`config.mk`:
```
export PLATFORM = ihp-sg13g2
export DESIGN_NAME = mul_sched_flat
export DESIGN_NICKNAME = d
export VERILOG_FILES = /design/src/rtl/mul_sched_pkg.sv /design/src/rtl/mul_sched_if.sv /design/src/rtl/mul_sched_dp.sv /design/src/rtl/mul_sched.sv /design/src/flat_wrapper.sv
export SDC_FILE = /design/constraint.sdc
export NUM_CORES = 1
export LEC_CHECK = 0
export BUFFER_PORTS_ARGS = -buffer_cell sg13g2_buf_1
export CORE_ASPECT_RATIO = 0.9
export CORE_MARGIN = 20
export CORE_UTILIZATION = 64
export CTS_BUF_LIST = sg13g2_buf_2 sg13g2_buf_4 sg13g2_buf_8
export DETAILED_ROUTE_END_ITERATION = 12
export GPL_ROUTABILITY_DRIVEN = 1
export GPL_TIMING_DRIVEN = 0
export PLACE_DENSITY_LB_ADDON = 0.08
export SETUP_SLACK_MARGIN = 0.1
export SLEW_MARGIN = 20
export SYNTH_ARGS = -nofsm -noshare
export SYNTH_HDL_FRONTEND = slang
export SYNTH_SLANG_ARGS = --single-unit
```
`constraint.sdc`:
```
create_clock -name clk -period 4.9 [get_ports clk]
set_clock_uncertainty 0.1 [all_clocks]
set_input_delay 0.245 -clock clk [delete_from_list [all_inputs] [get_ports clk]]
set_output_delay 0.245 -clock clk [all_outputs]
set_load 0.005 [all_outputs]
```
`src/rtl/mul_sched_pkg.sv`:
```
// Shared constants and types for the MULTU scheduler.
package mul_sched_pkg;

  typedef logic [1:0] state_t;

  localparam state_t IDLE = 2'd0;
  localparam state_t RUN  = 2'd1;
  localparam state_t DONE = 2'd2;

  localparam int unsigned MUL_ITER_DEF = 32;

  localparam logic MF_HI = 1'b0;
  localparam logic MF_LO = 1'b1;

endpackage

```
`src/rtl/mul_sched_if.sv`:
```
// Pipeline-side bundle of the multiply scheduler: issue, HI/LO read and stall.
interface mul_sched_if;
  logic        start;
  logic [31:0] op_a;
  logic [31:0] op_b;
  logic        mf_req;
  logic        mf_sel;
  logic        stall;
  logic        busy;
  logic        done;
  logic [31:0] hi;
  logic [31:0] lo;
  logic [31:0] rd_data;

  modport master (
    output start, op_a, op_b, mf_req, mf_sel,
    input  stall, busy, done, hi, lo, rd_data
  );

  modport slave (
    input  start, op_a, op_b, mf_req, mf_sel,
    output stall, busy, done, hi, lo, rd_data
  );
endinterface

```
`src/rtl/mul_sched_dp.sv`:
```
// Shift-add multiply datapath: operand register, 33-bit adder, 64-bit product shifter.
module mul_dp (
  input  logic        clk,
  input  logic        rst,
  input  logic        load,
  input  logic        step,
  input  logic [31:0] op_a,
  input  logic [31:0] op_b,
  output logic [63:0] product,
  output logic [63:0] product_nxt
);

  logic [31:0] a_reg;
  logic [32:0] sum;

  // One iteration: conditional add of the multiplicand into the upper half, then shift right.
  always_comb begin
    sum         = {1'b0, product[63:32]} + {1'b0, a_reg};
    product_nxt = product[0] ? {sum, product[31:1]} : {1'b0, product[63:1]};
  end

  // The upper half is cleared on load; the multiplier rides in the lower half and is
  // consumed LSB-first as the product shifts in from the top.
  always_ff @(posedge clk) begin
    if (rst) begin
      a_reg   <= '0;
      product <= '0;
    end else if (load) begin
      a_reg   <= op_a;
      product <= {32'd0, op_b};
    end else if (step) begin
      product <= product_nxt;
    end
  end

endmodule

```
`src/rtl/mul_sched.sv`:
```
// MULTU scheduler: FSM, iteration counter, architectural HI/LO and pipeline stall.
module mul_sched
  import mul_sched_pkg::*;
#(
  parameter int unsigned MUL_ITER = MUL_ITER_DEF
) (
  input  logic       clk,
  input  logic       rst,
  mul_sched_if.slave bus
);

  localparam int unsigned CW = $clog2(MUL_ITER + 1);

  state_t        state;
  logic [CW-1:0] cnt;
  logic [31:0]   hi_r;
  logic [31:0]   lo_r;
  logic [63:0]   product;
  logic [63:0]   product_nxt;
  logic          accept;
  logic          step;
  logic          last;

  // Issue is accepted only outside RUN; reset wins over start.
  always_comb begin
    accept = ~rst & bus.start & (state != RUN);
    step   = ~rst & (state == RUN);
    last   = (cnt == CW'(MUL_ITER - 1));
  end

  mul_dp u_dp (
    .clk         (clk),
    .rst         (rst),
    .load        (accept),
    .step        (step),
    .op_a        (bus.op_a),
    .op_b        (bus.op_b),
    .product     (product),
    .product_nxt (product_nxt)
  );

  // Control FSM, counter and HI/LO commit on the final iteration.
  always_ff @(posedge clk) begin
    if (rst) begin
      state <= IDLE;
      cnt   <= '0;
      hi_r  <= '0;
      lo_r  <= '0;
    end else begin
      case (state)
        IDLE: begin
          if (bus.start) begin
            state <= RUN;
            cnt   <= '0;
          end
        end
        RUN: begin
          cnt <= cnt + CW'(1);
          if (last) begin
            hi_r  <= product_nxt[63:32];
            lo_r  <= product_nxt[31:0];
            state <= DONE;
          end
        end
        DONE: begin
          if (bus.start) begin
            state <= RUN;
            cnt   <= '0;
          end else begin
            state <= IDLE;
          end
        end
        default: state <= IDLE;
      endcase
    end
  end

  // Status, stall and HI/LO read port.
  always_comb begin
    bus.busy    = (state == RUN);
    bus.done    = (state == DONE);
    bus.stall   = (bus.start & (state == RUN)) |
                  (bus.mf_req & ((state == RUN) | accept));
    bus.hi      = hi_r;
    bus.lo      = lo_r;
    bus.rd_data = (bus.mf_sel == MF_LO) ? lo_r : hi_r;
  end

endmodule
```
`src/flat_wrapper.sv`:
```
// flat-port wrapper written by rule: the top's interface ports become plain ports
module mul_sched_flat import mul_sched_pkg::*;
#(
  parameter int unsigned MUL_ITER = MUL_ITER_DEF
)
  (clk, rst, bus_start, bus_op_a, bus_op_b, bus_mf_req, bus_mf_sel, bus_stall, bus_busy, bus_done, bus_hi, bus_lo, bus_rd_data);
  mul_sched_if bus_i ();
  input  logic clk;
  input  logic rst;
  input wire logic [$bits(bus_i.start)-1:0] bus_start;
  input wire logic [$bits(bus_i.op_a)-1:0] bus_op_a;
  input wire logic [$bits(bus_i.op_b)-1:0] bus_op_b;
  input wire logic [$bits(bus_i.mf_req)-1:0] bus_mf_req;
  input wire logic [$bits(bus_i.mf_sel)-1:0] bus_mf_sel;
  output wire logic [$bits(bus_i.stall)-1:0] bus_stall;
  output wire logic [$bits(bus_i.busy)-1:0] bus_busy;
  output wire logic [$bits(bus_i.done)-1:0] bus_done;
  output wire logic [$bits(bus_i.hi)-1:0] bus_hi;
  output wire logic [$bits(bus_i.lo)-1:0] bus_lo;
  output wire logic [$bits(bus_i.rd_data)-1:0] bus_rd_data;
  assign bus_i.start = bus_start;
  assign bus_i.op_a = bus_op_a;
  assign bus_i.op_b = bus_op_b;
  assign bus_i.mf_req = bus_mf_req;
  assign bus_i.mf_sel = bus_mf_sel;
  assign bus_stall = bus_i.stall;
  assign bus_busy = bus_i.busy;
  assign bus_done = bus_i.done;
  assign bus_hi = bus_i.hi;
  assign bus_lo = bus_i.lo;
  assign bus_rd_data = bus_i.rd_data;
  mul_sched #(.MUL_ITER(MUL_ITER)) u_core (.clk(clk), .rst(rst), .bus(bus_i));
endmodule
```
==> flow_summary_export.csv, run 1 <==
group,metric,value,unit
outcome,outcome,"finished with violations",
outcome,violations,"max-fanout violations",
power_and_ir_drop,power.density,146.9,mW/mm²
cells_and_area,top_register,"u_core.u_dp.product",
cells_and_area,nets,1753,
grt,use_metal4,0.6471,%
worst_setup_path,crit_family,"simple AND/OR/NAND/NOR gates",
clock_network,clkLatencyLatePin,310,ps
die,ioPinCount,168,
detailed_routing,drt_wl_total,44.03,mm
cells_and_area,antenna_cells,0,
cells_and_area,drive_above_1_share,5.858,%
synth,ys.flop_type,"dfrbpq_1",
synth,netlist_area,0.01854,mm²
run,cap_violations,0,
worst_setup_path,cp_max_fo,8,
sta,period_share,52.93,%
grt,metal2_usage,32.07,%
synth,synth_top_area_share,44.40,%
detailed_routing,dr_total_vias,9975,
die,dieArea,0.04420,mm²
die,num_rows,42,
sta,setup_viol,0,
synth,post_synth.cell_area_avg,15.05,µm²
synth,synth.distinct_cells,38,
die,die_h,201.5,µm
worst_hold_path,min_path_type,"in -> reg",
cells_and_area,syn_to_final_growth,22.26,%
synth,ys_ff_latch,168,
sta,hold_viol_final,0,
cells_and_area,nFillCells,1243,
clock_network,clock_path_buffers,3,
power_and_ir_drop,p_leak,482.4,nW
sta,clock.fmax,0.3856,GHz
worst_setup_path,crit_path_end_kind,"register",
power_and_ir_drop,power.total,0.003329,W
clock_network,clock-sinks,168,
worst_setup_path,cp-start-kind,"register",
clock_network,clk_pin_slew,30,ps
detailed_routing,ant_nets,0,
sta,slew_violations,0,
clock_network,cts_buffers,49,
clock_network,h-tree-depth,5,
detailed_routing,firstDrtPassIters,5,
sta,drv_fanout,1,
synth,synthCells,1232,
cells_and_area,largest_register_ffs,64,
detailed_routing,remaining_drc_errors,0,
grt,grt_pass1_wl,66.52,mm
worst_setup_path,path_cells,"buf_16 > buf_1 > xnor2_1 > nor4_2 > a21o_2 > a21o_1 > buf_4 > nor4_1 > nor4_2 > nand2b_1 > a21oi_1 > mux2_1 > xor2_1 > a21oi_1",
detailed_routing,first_iter_violations,589,
place,place_area,0.02144,mm²
place,place_congestion,0.5872,
grt,grt_max_degree,17,
sta,fin_setup_tns,0,ps
clock_network,cts_tree,"built",
synth,yosys.area.top_type,"dfrbpq_1",
worst_setup_path,required,4960,ps
sta,worst_slew_margin_rel,72.70,%
grt,overflow,0,
grt,busiest_layer,"Metal2",
detailed_routing,routedWlPerCell,26.05,µm
grt,grt_pass1_vias,9741,
die,tapCellCount,0,
synth,yosysWarnings,1,
place,io_buffers,164,
synth,synth.area.top_cells,"dfrbpq_1 (44%), nand2_1 (5.6%), mux2_1 (5.2%), nor2_1 (5.0%), o21ai_1 (4.6%)",
grt,antenna_found_initial,0,
die,die_width,219.4,µm
worst_setup_path,crit_buf_inv,3,
clock_network,cts_resized,0,
power_and_ir_drop,ir_drop,0.002344,V
grt,metal3_usage,21.08,%
worst_setup_path,worst_path_max_delay_cell,"nor4_2",
place,dp_hpwl,34.87,mm
detailed_routing,via_per_inst,5.902,
worst_setup_path,path_class,"reg -> reg",
sta,fin_crit,2594,ps
cells_and_area,finalInstanceArea,0.02267,mm²
sta,worst_slew_pin_slew,684.6,ps
sta,rsz0062_at_grt,"false",
worst_setup_path,cp.arrival,2650,ps
worst_setup_path,cpPeakStageDelay,220,ps
synth,yosysSeqAreaShare,44.40,%
die,initial_core_util,65.22,%
clock_network,cts-root-buf,"buf_8",
die,core-area,0.02842,mm²
grt,grt_usage,13.09,%
[per-layer routing]
metal	wire [µm]	share of wire, %	up-vias
Metal5	3	0.0068	-
Metal4	2177	4.9	2
Metal3	19780	45	393
Metal2	22070	50	4526
Metal1	-	-	5054
[logic make-up after synthesis]
logic type,Yosys count,synth area share (%)
flip-flops,168,44.40
XOR/XNOR,62,4.855
other,1,0.03915
multiplexers,53,5.187
AND/OR/NAND/NOR,514,23.65
buffers and inverters,177,7.918
AO/OA/AOI/OAI,257,13.96
[cells in the mapped netlist, types with 3 or more instances]
cell type,instances
dfrbpq_1,168
nand3b_1,9
and3_1,11
xor2_1,24
or4_1,5
a221oi_1,24
nand3_1,37
and4_1,3
nor2b_1,21
mux2_1,53
buf_2,16
nor2_1,128
buf_4,15
nand2_1,142
nor4_1,8
o21ai_1,94
a21oi_1,81
nand2b_1,15
nand4_1,5
a21o_1,8
xnor2_1,38
nand2_2,3
nor4_2,3
buf_8,6
a22oi_1,48
or2_1,23
nor3_1,58
and2_1,39
inv_1,58
buf_1,79
[worst register-to-register path, delay by kind of cell, from the launching register on]
family / cells / stage delay [ps]
AND/OR/NAND/NOR: 4 / 630
flip-flops: 1 / 210
XOR/XNOR: 2 / 360
buffers and inverters: 3 / 370
multiplexers: 1 / 200
AO/OA/AOI/OAI: 4 / 570
[through the flow]
stage	worst slack (ps)	util (%)	hold WS, ps	std cells
final	2306	79.75	24.04	1690
after global routing	2216	79.75	5.497	1690
after CTS	2397	79.63	4.165	1688
after detailed placement	2486	75.41	195.3	1631
after global placement	2737	73.68	188.0	1563
after floorplan	2972	-	171.4	1399
[layout by cell type (no fill, tap or decap), types with 5 or more instances in the layout]
master | netlist | routed
nor3_1 | 58 | 58
buf_2 | 16 | 16
and3_1 | 11 | 11
xnor2_1 | 38 | 38
dfrbpq_1 | 168 | 168
inv_1 | 58 | 66
nand3_1 | 37 | 37
o21ai_1 | 94 | 94
mux2_1 | 53 | 53
nor4_1 | 8 | 8
nor2b_1 | 21 | 21
a21o_1 | 8 | 8
a221oi_1 | 24 | 24
nor2_1 | 128 | 128
or2_1 | 23 | 23
buf_1 | 79 | 311
nand3b_1 | 9 | 9
buf_8 | 6 | 55
and2_1 | 39 | 39
a22oi_1 | 48 | 48
buf_4 | 15 | 15
nand2_1 | 142 | 142
or4_1 | 5 | 5
nand2b_1 | 15 | 15
tiehi | 1 | 168
xor2_1 | 24 | 24
a21oi_1 | 81 | 81
nand4_1 | 5 | 5
[what timing repair did]
item,4_1_cts,5_1_grt
endpoints found under the hold margin,0,2
hold buffers,0,2
setup buffers,0,0
[path summary, 6_finish.rpt]
path / to / startpoint / slack, ps / depth (start not counted)
worst min register to register: u_core.u_dp.product[63] / u_core.u_dp.product[63] / 210 / 2
worst max register to register: u_core.bus.hi[19] / u_core.u_dp.product[40] / 2310 / 14
worst max-delay path: u_core.bus.hi[19] / u_core.u_dp.product[40] / 2310 / 14
worst min-delay path: u_core.u_dp.a_reg[18] / bus_op_a[18] / 20 / 3
[report_power, final]
part,internal [W],total [W],switching (W)
registers,0.00191,0.00193,0.0000205
clock network,0.000737,0.00116,0.000422
logic,0.0000928,0.000240,0.000147
[area by class of cell]
type,count,area [µm²],area share [%]
clock inverters,8,43.55,0.1921
multi-input cells,886,8834,38.97
inverters,58,315.7,1.393
tie cells,168,1219,5.379
repair buffers,234,1716,7.572
clock buffers,49,1156,5.099
flip-flops and latches,168,8230,36.31
plain buffers,119,1152,5.083
Power figures use the tool's default switching activity.
==> run 2: changes to the inputs <==
--- a/config.mk
+++ b/config.mk
@@ -8,7 +8,7 @@
 export BUFFER_PORTS_ARGS = -buffer_cell sg13g2_buf_1
 export CORE_ASPECT_RATIO = 0.9
 export CORE_MARGIN = 20
-export CORE_UTILIZATION = 64
+export CORE_UTILIZATION = 59
 export CTS_BUF_LIST = sg13g2_buf_2 sg13g2_buf_4 sg13g2_buf_8
 export DETAILED_ROUTE_END_ITERATION = 12
 export GPL_ROUTABILITY_DRIVEN = 1
==> constraint.sdc (replaced) <==
create_clock -name clk -period 2.45 [get_ports clk]
set_clock_uncertainty 0.1 [all_clocks]
set_input_delay 0.1225 -clock clk [delete_from_list [all_inputs] [get_ports clk]]
set_output_delay 0.1225 -clock clk [all_outputs]
set_load 0.005 [all_outputs]
==> run 2 against run 1 <==
Compared with the run above: the flow still finishes with violations (max-fanout violations); utilization is 0.88 points lower; global-route usage down 0.47 points; total power is 100% higher; register-to-register slack worse by 2100 ps; sequential share of layout area decreased by 1.8 points; via count is 2.5% higher; clock power up 100%; critical path depth unchanged; combinational power up 130%; non-clock buffer count up 78; highest routed layer unchanged.
==> flow_summary_export.csv, run 2 (synthesis results as in run 1) <==
group,metric,value,unit
clock_network,clk_pin_slew,30,ps
detailed_routing,remaining_drc_errors,0,
cells_and_area,fin_cells,1768,
cells_and_area,drive_above_1_share,6.165,%
worst_setup_path,required,2510,ps
sta,drv_fanout,1,
worst_setup_path,cp-start-kind,"register",
place,dp_hpwl,35.10,mm
worst_setup_path,cp.arrival,2320,ps
worst_setup_path,critPathLaunch,"u_core.u_dp.product[40]",
die,ioPinCount,168,
cells_and_area,layout_commonest_cell,"buf_1",
clock_network,clkLatencyLatePin,310,ps
worst_hold_path,min-delay-start,"bus_op_b[28]",
place,place_inst,1631,
worst_setup_path,crit_path_end_kind,"register",
run,cap_violations,0,
die,num_rows,43,
die,die_width,226.9,µm
place,place_area,0.02144,mm²
die,core-area,0.03027,mm²
detailed_routing,dr_total_vias,10220,
power_and_ir_drop,p_leak,550.0,nW
worst_setup_path,path_class,"reg -> reg",
sta,hold_ws,33.50,ps
outcome,violations,"max-fanout violations",
worst_setup_path,path_cells,"buf_16 > buf_16 > xnor2_1 > nor4_2 > nand2_2 > or3_2 > a21oi_1 > a221oi_1 > o21ai_1 > buf_2 > o21ai_1 > mux2_1 > and3_1 > nor3_1",
place,place_congestion,0.5908,
grt,antenna_found_initial,0,
sta,worst_slew_pin_slew,810.2,ps
detailed_routing,routedWlPerCell,25.79,µm
cells_and_area,final_cell_mix,"buf_1 (324), tiehi (168), dfrbpq_1 (167), nand2_1 (142), nor2_1 (127)",
cells_and_area,syn_to_final_growth,28.77,%
grt,grt_max_degree,17,
cells_and_area,top_register,"u_core.u_dp.product",
detailed_routing,firstDrtPassIters,4,
die,initial_core_util,61.24,%
die,tapCellCount,0,
sta,fin_setup_tns,0,ps
sta,fin_crit,2256,ps
cells_and_area,largest_register_ffs,64,
worst_setup_path,crit_buf_inv,3,
worst_setup_path,reg2regPathDepth,14,
grt,overflow,0,
detailed_routing,via_per_inst,5.782,
worst_hold_path,min_path_type,"in -> reg",
detailed_routing,ant_nets,0,
clock_network,cts_tree,"built",
die,die_h,208.2,µm
clock_network,cts-root-buf,"buf_8",
worst_setup_path,cpPeakStageDelay,230,ps
worst_setup_path,cp_max_fo,4,
sta,period_share,92.08,%
grt,grt_pass1_vias,10080,
die,dieArea,0.04722,mm²
cells_and_area,finalInstanceArea,0.02387,mm²
sta,setup_viol,0,
sta,rsz0062_at_grt,"true",
sta,hold_viol_final,0,
sta,worst_slew_margin_rel,67.69,%
worst_setup_path,r2r_end,"u_core.bus.hi[30]",
worst_hold_path,min_path_cells,4,
clock_network,h-tree-depth,5,
cells_and_area,post-route-util,78.87,%
sta,slew_violations,0,
detailed_routing,drt_wl_total,45.60,mm
clock_network,clock-sinks,168,
outcome,outcome,"finished with violations",
grt,grt_pass1_wl,69.08,mm
power_and_ir_drop,power.density,282.0,mW/mm²
clock_network,clock_path_buffers,3,
grt,grt_usage,12.63,%
power_and_ir_drop,ir_drop,0.004179,V
worst_setup_path,worst_path_max_delay_cell,"nor4_2",
sta,clock.fmax,0.4433,GHz
worst_setup_path,r2r-start,"u_core.u_dp.product[40]",
worst_setup_path,ff2ff_setup_slack,190,ps
clock_network,cts_buffers,49,
worst_setup_path,crit_family,"simple AND/OR/NAND/NOR gates",
cells_and_area,antenna_cells,0,
cells_and_area,nets,1831,
detailed_routing,first_iter_violations,572,
worst_hold_path,min_to,"u_core.u_dp.product[28]",
place,io_buffers,164,
run 2: cell count changes in the layout (fill, tap and decap cells not counted), moves of 2 or more:
cell	previous run	this run
buf_1	311	324
dlygate4sd3_1	2	63
buf_2	16	19
a21oi_1	81	79
a21oi_2	1	3
run 2: layout make-up:
type                            instances  area, µm²
Buffer                                119       1161
Clock buffer                           49       1156
Clock inverter                          8      43.55
Fill cell                            1295       6398
Inverter                               58      315.7
Multi-Input combinational cell        886       8867
Sequential cell                       168       8232
Tie cell                              168       1219
Timing Repair Buffer                  312       2879
run 2: how the worst max path moves through the flow:
stage,end,slack (ps),cells past startpoint
5_1_grt,u_core.bus.hi[30],80,14
3_3_place_gp,u_core.bus.hi[30],310,13
2_1_floorplan,u_core.u_dp.product[51],520,13
4_1_cts,u_core.u_dp.product[51],100,14
6_report,u_core.bus.hi[30],190,14
3_5_place_dp,u_core.u_dp.product[56],30,13
run 2: repair_timing:
action | 4_1_cts | 5_1_grt
resized for setup | 2 | 9
pin swaps | 2 | 24
endpoints found under the setup margin | 10 | 48
setup buffers | 2 | 15
hold endpoints to repair | 63 | 0
hold buffers | 63 | 0
run 2: worst reg2reg max path: stages (launching register included):
cell	delay (ps)
dfrbpq_2	200
buf_16	80
buf_16	70
xnor2_1	130
nor4_2	230
nand2_2	110
or3_2	230
a21oi_1	140
a221oi_1	70
o21ai_1	120
buf_2	130
o21ai_1	110
mux2_1	190
and3_1	110
nor3_1	120
run 2: through the flow:
stage	total power (W)	worst slack, ps
floorplan	0.004198	522.0
global placement	0.004314	313.7
detailed placement	0.004355	26.43
CTS	0.006710	102.9
global route	0.006903	76.10
finish	0.006734	194.0
run 2: where the power goes:
group | switching (W) | internal (W) | total [W]
registers | 0.0000402 | 0.00382 | 0.00386
logic | 0.000306 | 0.000239 | 0.000545
clock network | 0.000854 | 0.00147 | 0.00233
run 2: layer usage:
metal / global-route usage [%] / vias to the layer above / wire [µm]
Metal2: 31.19 / 4651 / 22740
Metal3: 20.33 / 351 / 20650
Metal5: 0 / - / 42
Metal4: 0.2942 / 10 / 2170
Metal1: - / 5210 / -
==> run 3: changes to the inputs <==
--- a/config.mk
+++ b/config.mk
@@ -8,8 +8,8 @@
 export BUFFER_PORTS_ARGS = -buffer_cell sg13g2_buf_1
 export CORE_ASPECT_RATIO = 0.9
 export CORE_MARGIN = 20
-export CORE_UTILIZATION = 59
-export CTS_BUF_LIST = sg13g2_buf_2 sg13g2_buf_4 sg13g2_buf_8
+export CORE_UTILIZATION = 58
+export CTS_CLUSTER_DIAMETER = 120
 export DETAILED_ROUTE_END_ITERATION = 12
 export GPL_ROUTABILITY_DRIVEN = 1
 export GPL_TIMING_DRIVEN = 0
==> run 3 against run 2 <==
Compared with the run above: the flow still finishes with violations (max-fanout violations); clock-buffer cell count unchanged; sequential power about the same; non-clock buffer count down 2; critical path type unchanged; highest routed layer unchanged.
==> flow_summary_export.csv, run 3 (synthesis results as in run 1) <==
group,metric,value,unit
outcome,outcome,"finished with violations",
outcome,violations,"max-fanout violations",
worst_setup_path,ff2ff_setup_slack,200,ps
place,place_congestion,0.5873,
clock_network,clk_pin_slew,30,ps
worst_hold_path,min_path_cells,4,
detailed_routing,ant_nets,0,
die,tapCellCount,0,
die,initial_core_util,59.24,%
worst_setup_path,cp-start-kind,"register",
cells_and_area,top_register,"u_core.u_dp.product",
die,die_h,209.6,µm
sta,drv_fanout,1,
worst_setup_path,r2r_end,"u_core.u_dp.product[61]",
worst_hold_path,min_to,"u_core.u_dp.product[31]",
clock_network,clock-sinks,168,
die,die_width,228.5,µm
worst_setup_path,crit_path_end_kind,"register",
detailed_routing,drt_wl_total,45.68,mm
detailed_routing,via_per_inst,5.719,
detailed_routing,firstDrtPassIters,5,
cells_and_area,syn_to_final_growth,30.49,%
power_and_ir_drop,p_leak,595.6,nW
clock_network,h-tree-depth,5,
sta,worst_slew_margin_rel,75.67,%
place,dp_hpwl,35.53,mm
clock_network,cts_tree,"built",
die,core-area,0.03129,mm²
grt,grt_usage,12.58,%
power_and_ir_drop,power.share.sequential,52.9,%
grt,overflow,0,
worst_setup_path,r2r-start,"u_core.u_dp.product[40]",
die,num_rows,44,
run,cap_violations,0,
cells_and_area,layout_commonest_cell,"buf_1",
sta,fin_crit,2251,ps
detailed_routing,dr_total_vias,10100,
detailed_routing,first_iter_violations,629,
cells_and_area,final_cell_mix,"buf_1 (323), tiehi (168), dfrbpq_1 (167), nand2_1 (142), nor2_1 (127)",
die,ioPinCount,168,
power_and_ir_drop,p_clk_share,39.6,%
worst_setup_path,cp_max_fo,5,
power_and_ir_drop,p_comb_share,7.5,%
grt,antenna_found_initial,0,
worst_setup_path,reg2regPathDepth,16,
worst_hold_path,min-delay-start,"bus_op_b[31]",
power_and_ir_drop,internal_power,0.006005,W
power_and_ir_drop,power.total,0.007294,W
die,dieArea,0.04789,mm²
cells_and_area,nFillCells,1400,
cells_and_area,post-route-util,77.30,%
power_and_ir_drop,power_switching,0.001288,W
sta,fin_setup_tns,0,ps
sta,worst_slew_pin_slew,609.9,ps
detailed_routing,remaining_drc_errors,0,
worst_setup_path,path_class,"reg -> reg",
cells_and_area,largest_register_ffs,64,
sta,setup_viol,0,
sta,rsz0062_at_grt,"true",
grt,grt_pass1_vias,10180,
clock_network,clock_path_buffers,3,
grt,grt_pass1_wl,70.29,mm
place,place_area,0.02144,mm²
clock_network,cts_buffers,49,
sta,clock.fmax,0.4443,GHz
sta,period_share,91.86,%
cells_and_area,antenna_cells,0,
power_and_ir_drop,ir_drop,0.009369,V
clock_network,cts-root-buf,"buf_8",
cells_and_area,finalInstanceArea,0.02419,mm²
sta,hold_ws,34.13,ps
worst_hold_path,min_path_type,"in -> reg",
place,io_buffers,164,
detailed_routing,routedWlPerCell,25.87,µm
sta,hold_viol_final,0,
power_and_ir_drop,power.density,301.5,mW/mm²
cells_and_area,nets,1829,
worst_setup_path,cp.arrival,2410,ps
cells_and_area,drive_above_1_share,6.116,%
power_and_ir_drop,switching_share,17.66,%
worst_setup_path,required,2610,ps
clock_network,clkLatencyLatePin,370,ps
sta,slew_violations,0,
grt,grt_max_degree,17,
[run 3: worst max path at each step]
stage | start | cells past startpoint | end | slack, ps
2_1_floorplan | u_core.u_dp.product[40] | 13 | u_core.u_dp.product[51] | 520
3_3_place_gp | u_core.u_dp.product[35] | 13 | u_core.bus.hi[24] | 290
3_5_place_dp | u_core.u_dp.product[40] | 13 | u_core.bus.hi[24] | 60
4_1_cts | u_core.u_dp.product[40] | 14 | u_core.u_dp.product[60] | 140
5_1_grt | u_core.u_dp.product[40] | 13 | u_core.u_dp.product[57] | 70
6_report | u_core.u_dp.product[40] | 16 | u_core.u_dp.product[61] | 200
[run 3: layout make-up]
type                            instances  area, µm²  area share, %
Tie cell                              168       1219          5.040
Buffer                                119       1152          4.763
Clock inverter                          8      43.55         0.1800
Clock buffer                           49       1504          6.218
Inverter                               58      315.7          1.305
Multi-Input combinational cell        886       8862          36.63
Sequential cell                       168       8232          34.03
Timing Repair Buffer                  310       2863          11.84
[run 3: what timing repair did]
item                                    in CTS  in global routing
pin swaps                                    3                 19
hold buffers                                63                  0
cloned                                       0                  0
endpoints found under the setup margin      16                 46
setup buffers                                3                 12
gates resized for setup                      2                  8
endpoints found under the hold margin       63                  0
[run 3: stage by stage]
stage	cells	setup slack (ps)
2_1_floorplan	1399	522.0
3_3_place_gp	1563	288.4
3_5_place_dp	1631	55.37
4_1_cts	1754	140.1
5_1_grt	1766	66.37
6_report	1766	199.3
[run 3: worst max-delay path, stage by stage (launching register included)]
cell and delay [ps]:
dfrbpq_2 190, buf_16 80, buf_16 70, xnor2_1 130, nor4_2 100, a21o_2 170
a21o_1 130, buf_4 90, o21ai_1 150, o21ai_1 150, o21ai_1 210, buf_1 120
o21ai_1 50, buf_2 100, nand2_1 60, a21oi_1 50, or4_1 200
[run 3: metal layers]
metal | global-route usage, % | wire, µm | share of wire [%]
Metal4 | 0.1535 | 1726 | 3.8
Metal5 | 0 | 27 | 0.059
Metal2 | 30.37 | 23090 | 51
Metal3 | 20.71 | 20840 | 46
[run 3: power by group through the flow]
| stage | Clock, W | Sequential (W) | Combinational (W) |
|---|---|---|---|
| after CTS | 0.00289 | 0.00386 | 0.000532 |
| after detailed placement | 0 | 0.00389 | 0.000466 |
| after global placement | 0 | 0.00389 | 0.000425 |
| after global routing | 0.00302 | 0.00387 | 0.000600 |
| final | 0.00289 | 0.00386 | 0.000546 |
| after floorplan | 0 | 0.00388 | 0.000321 |
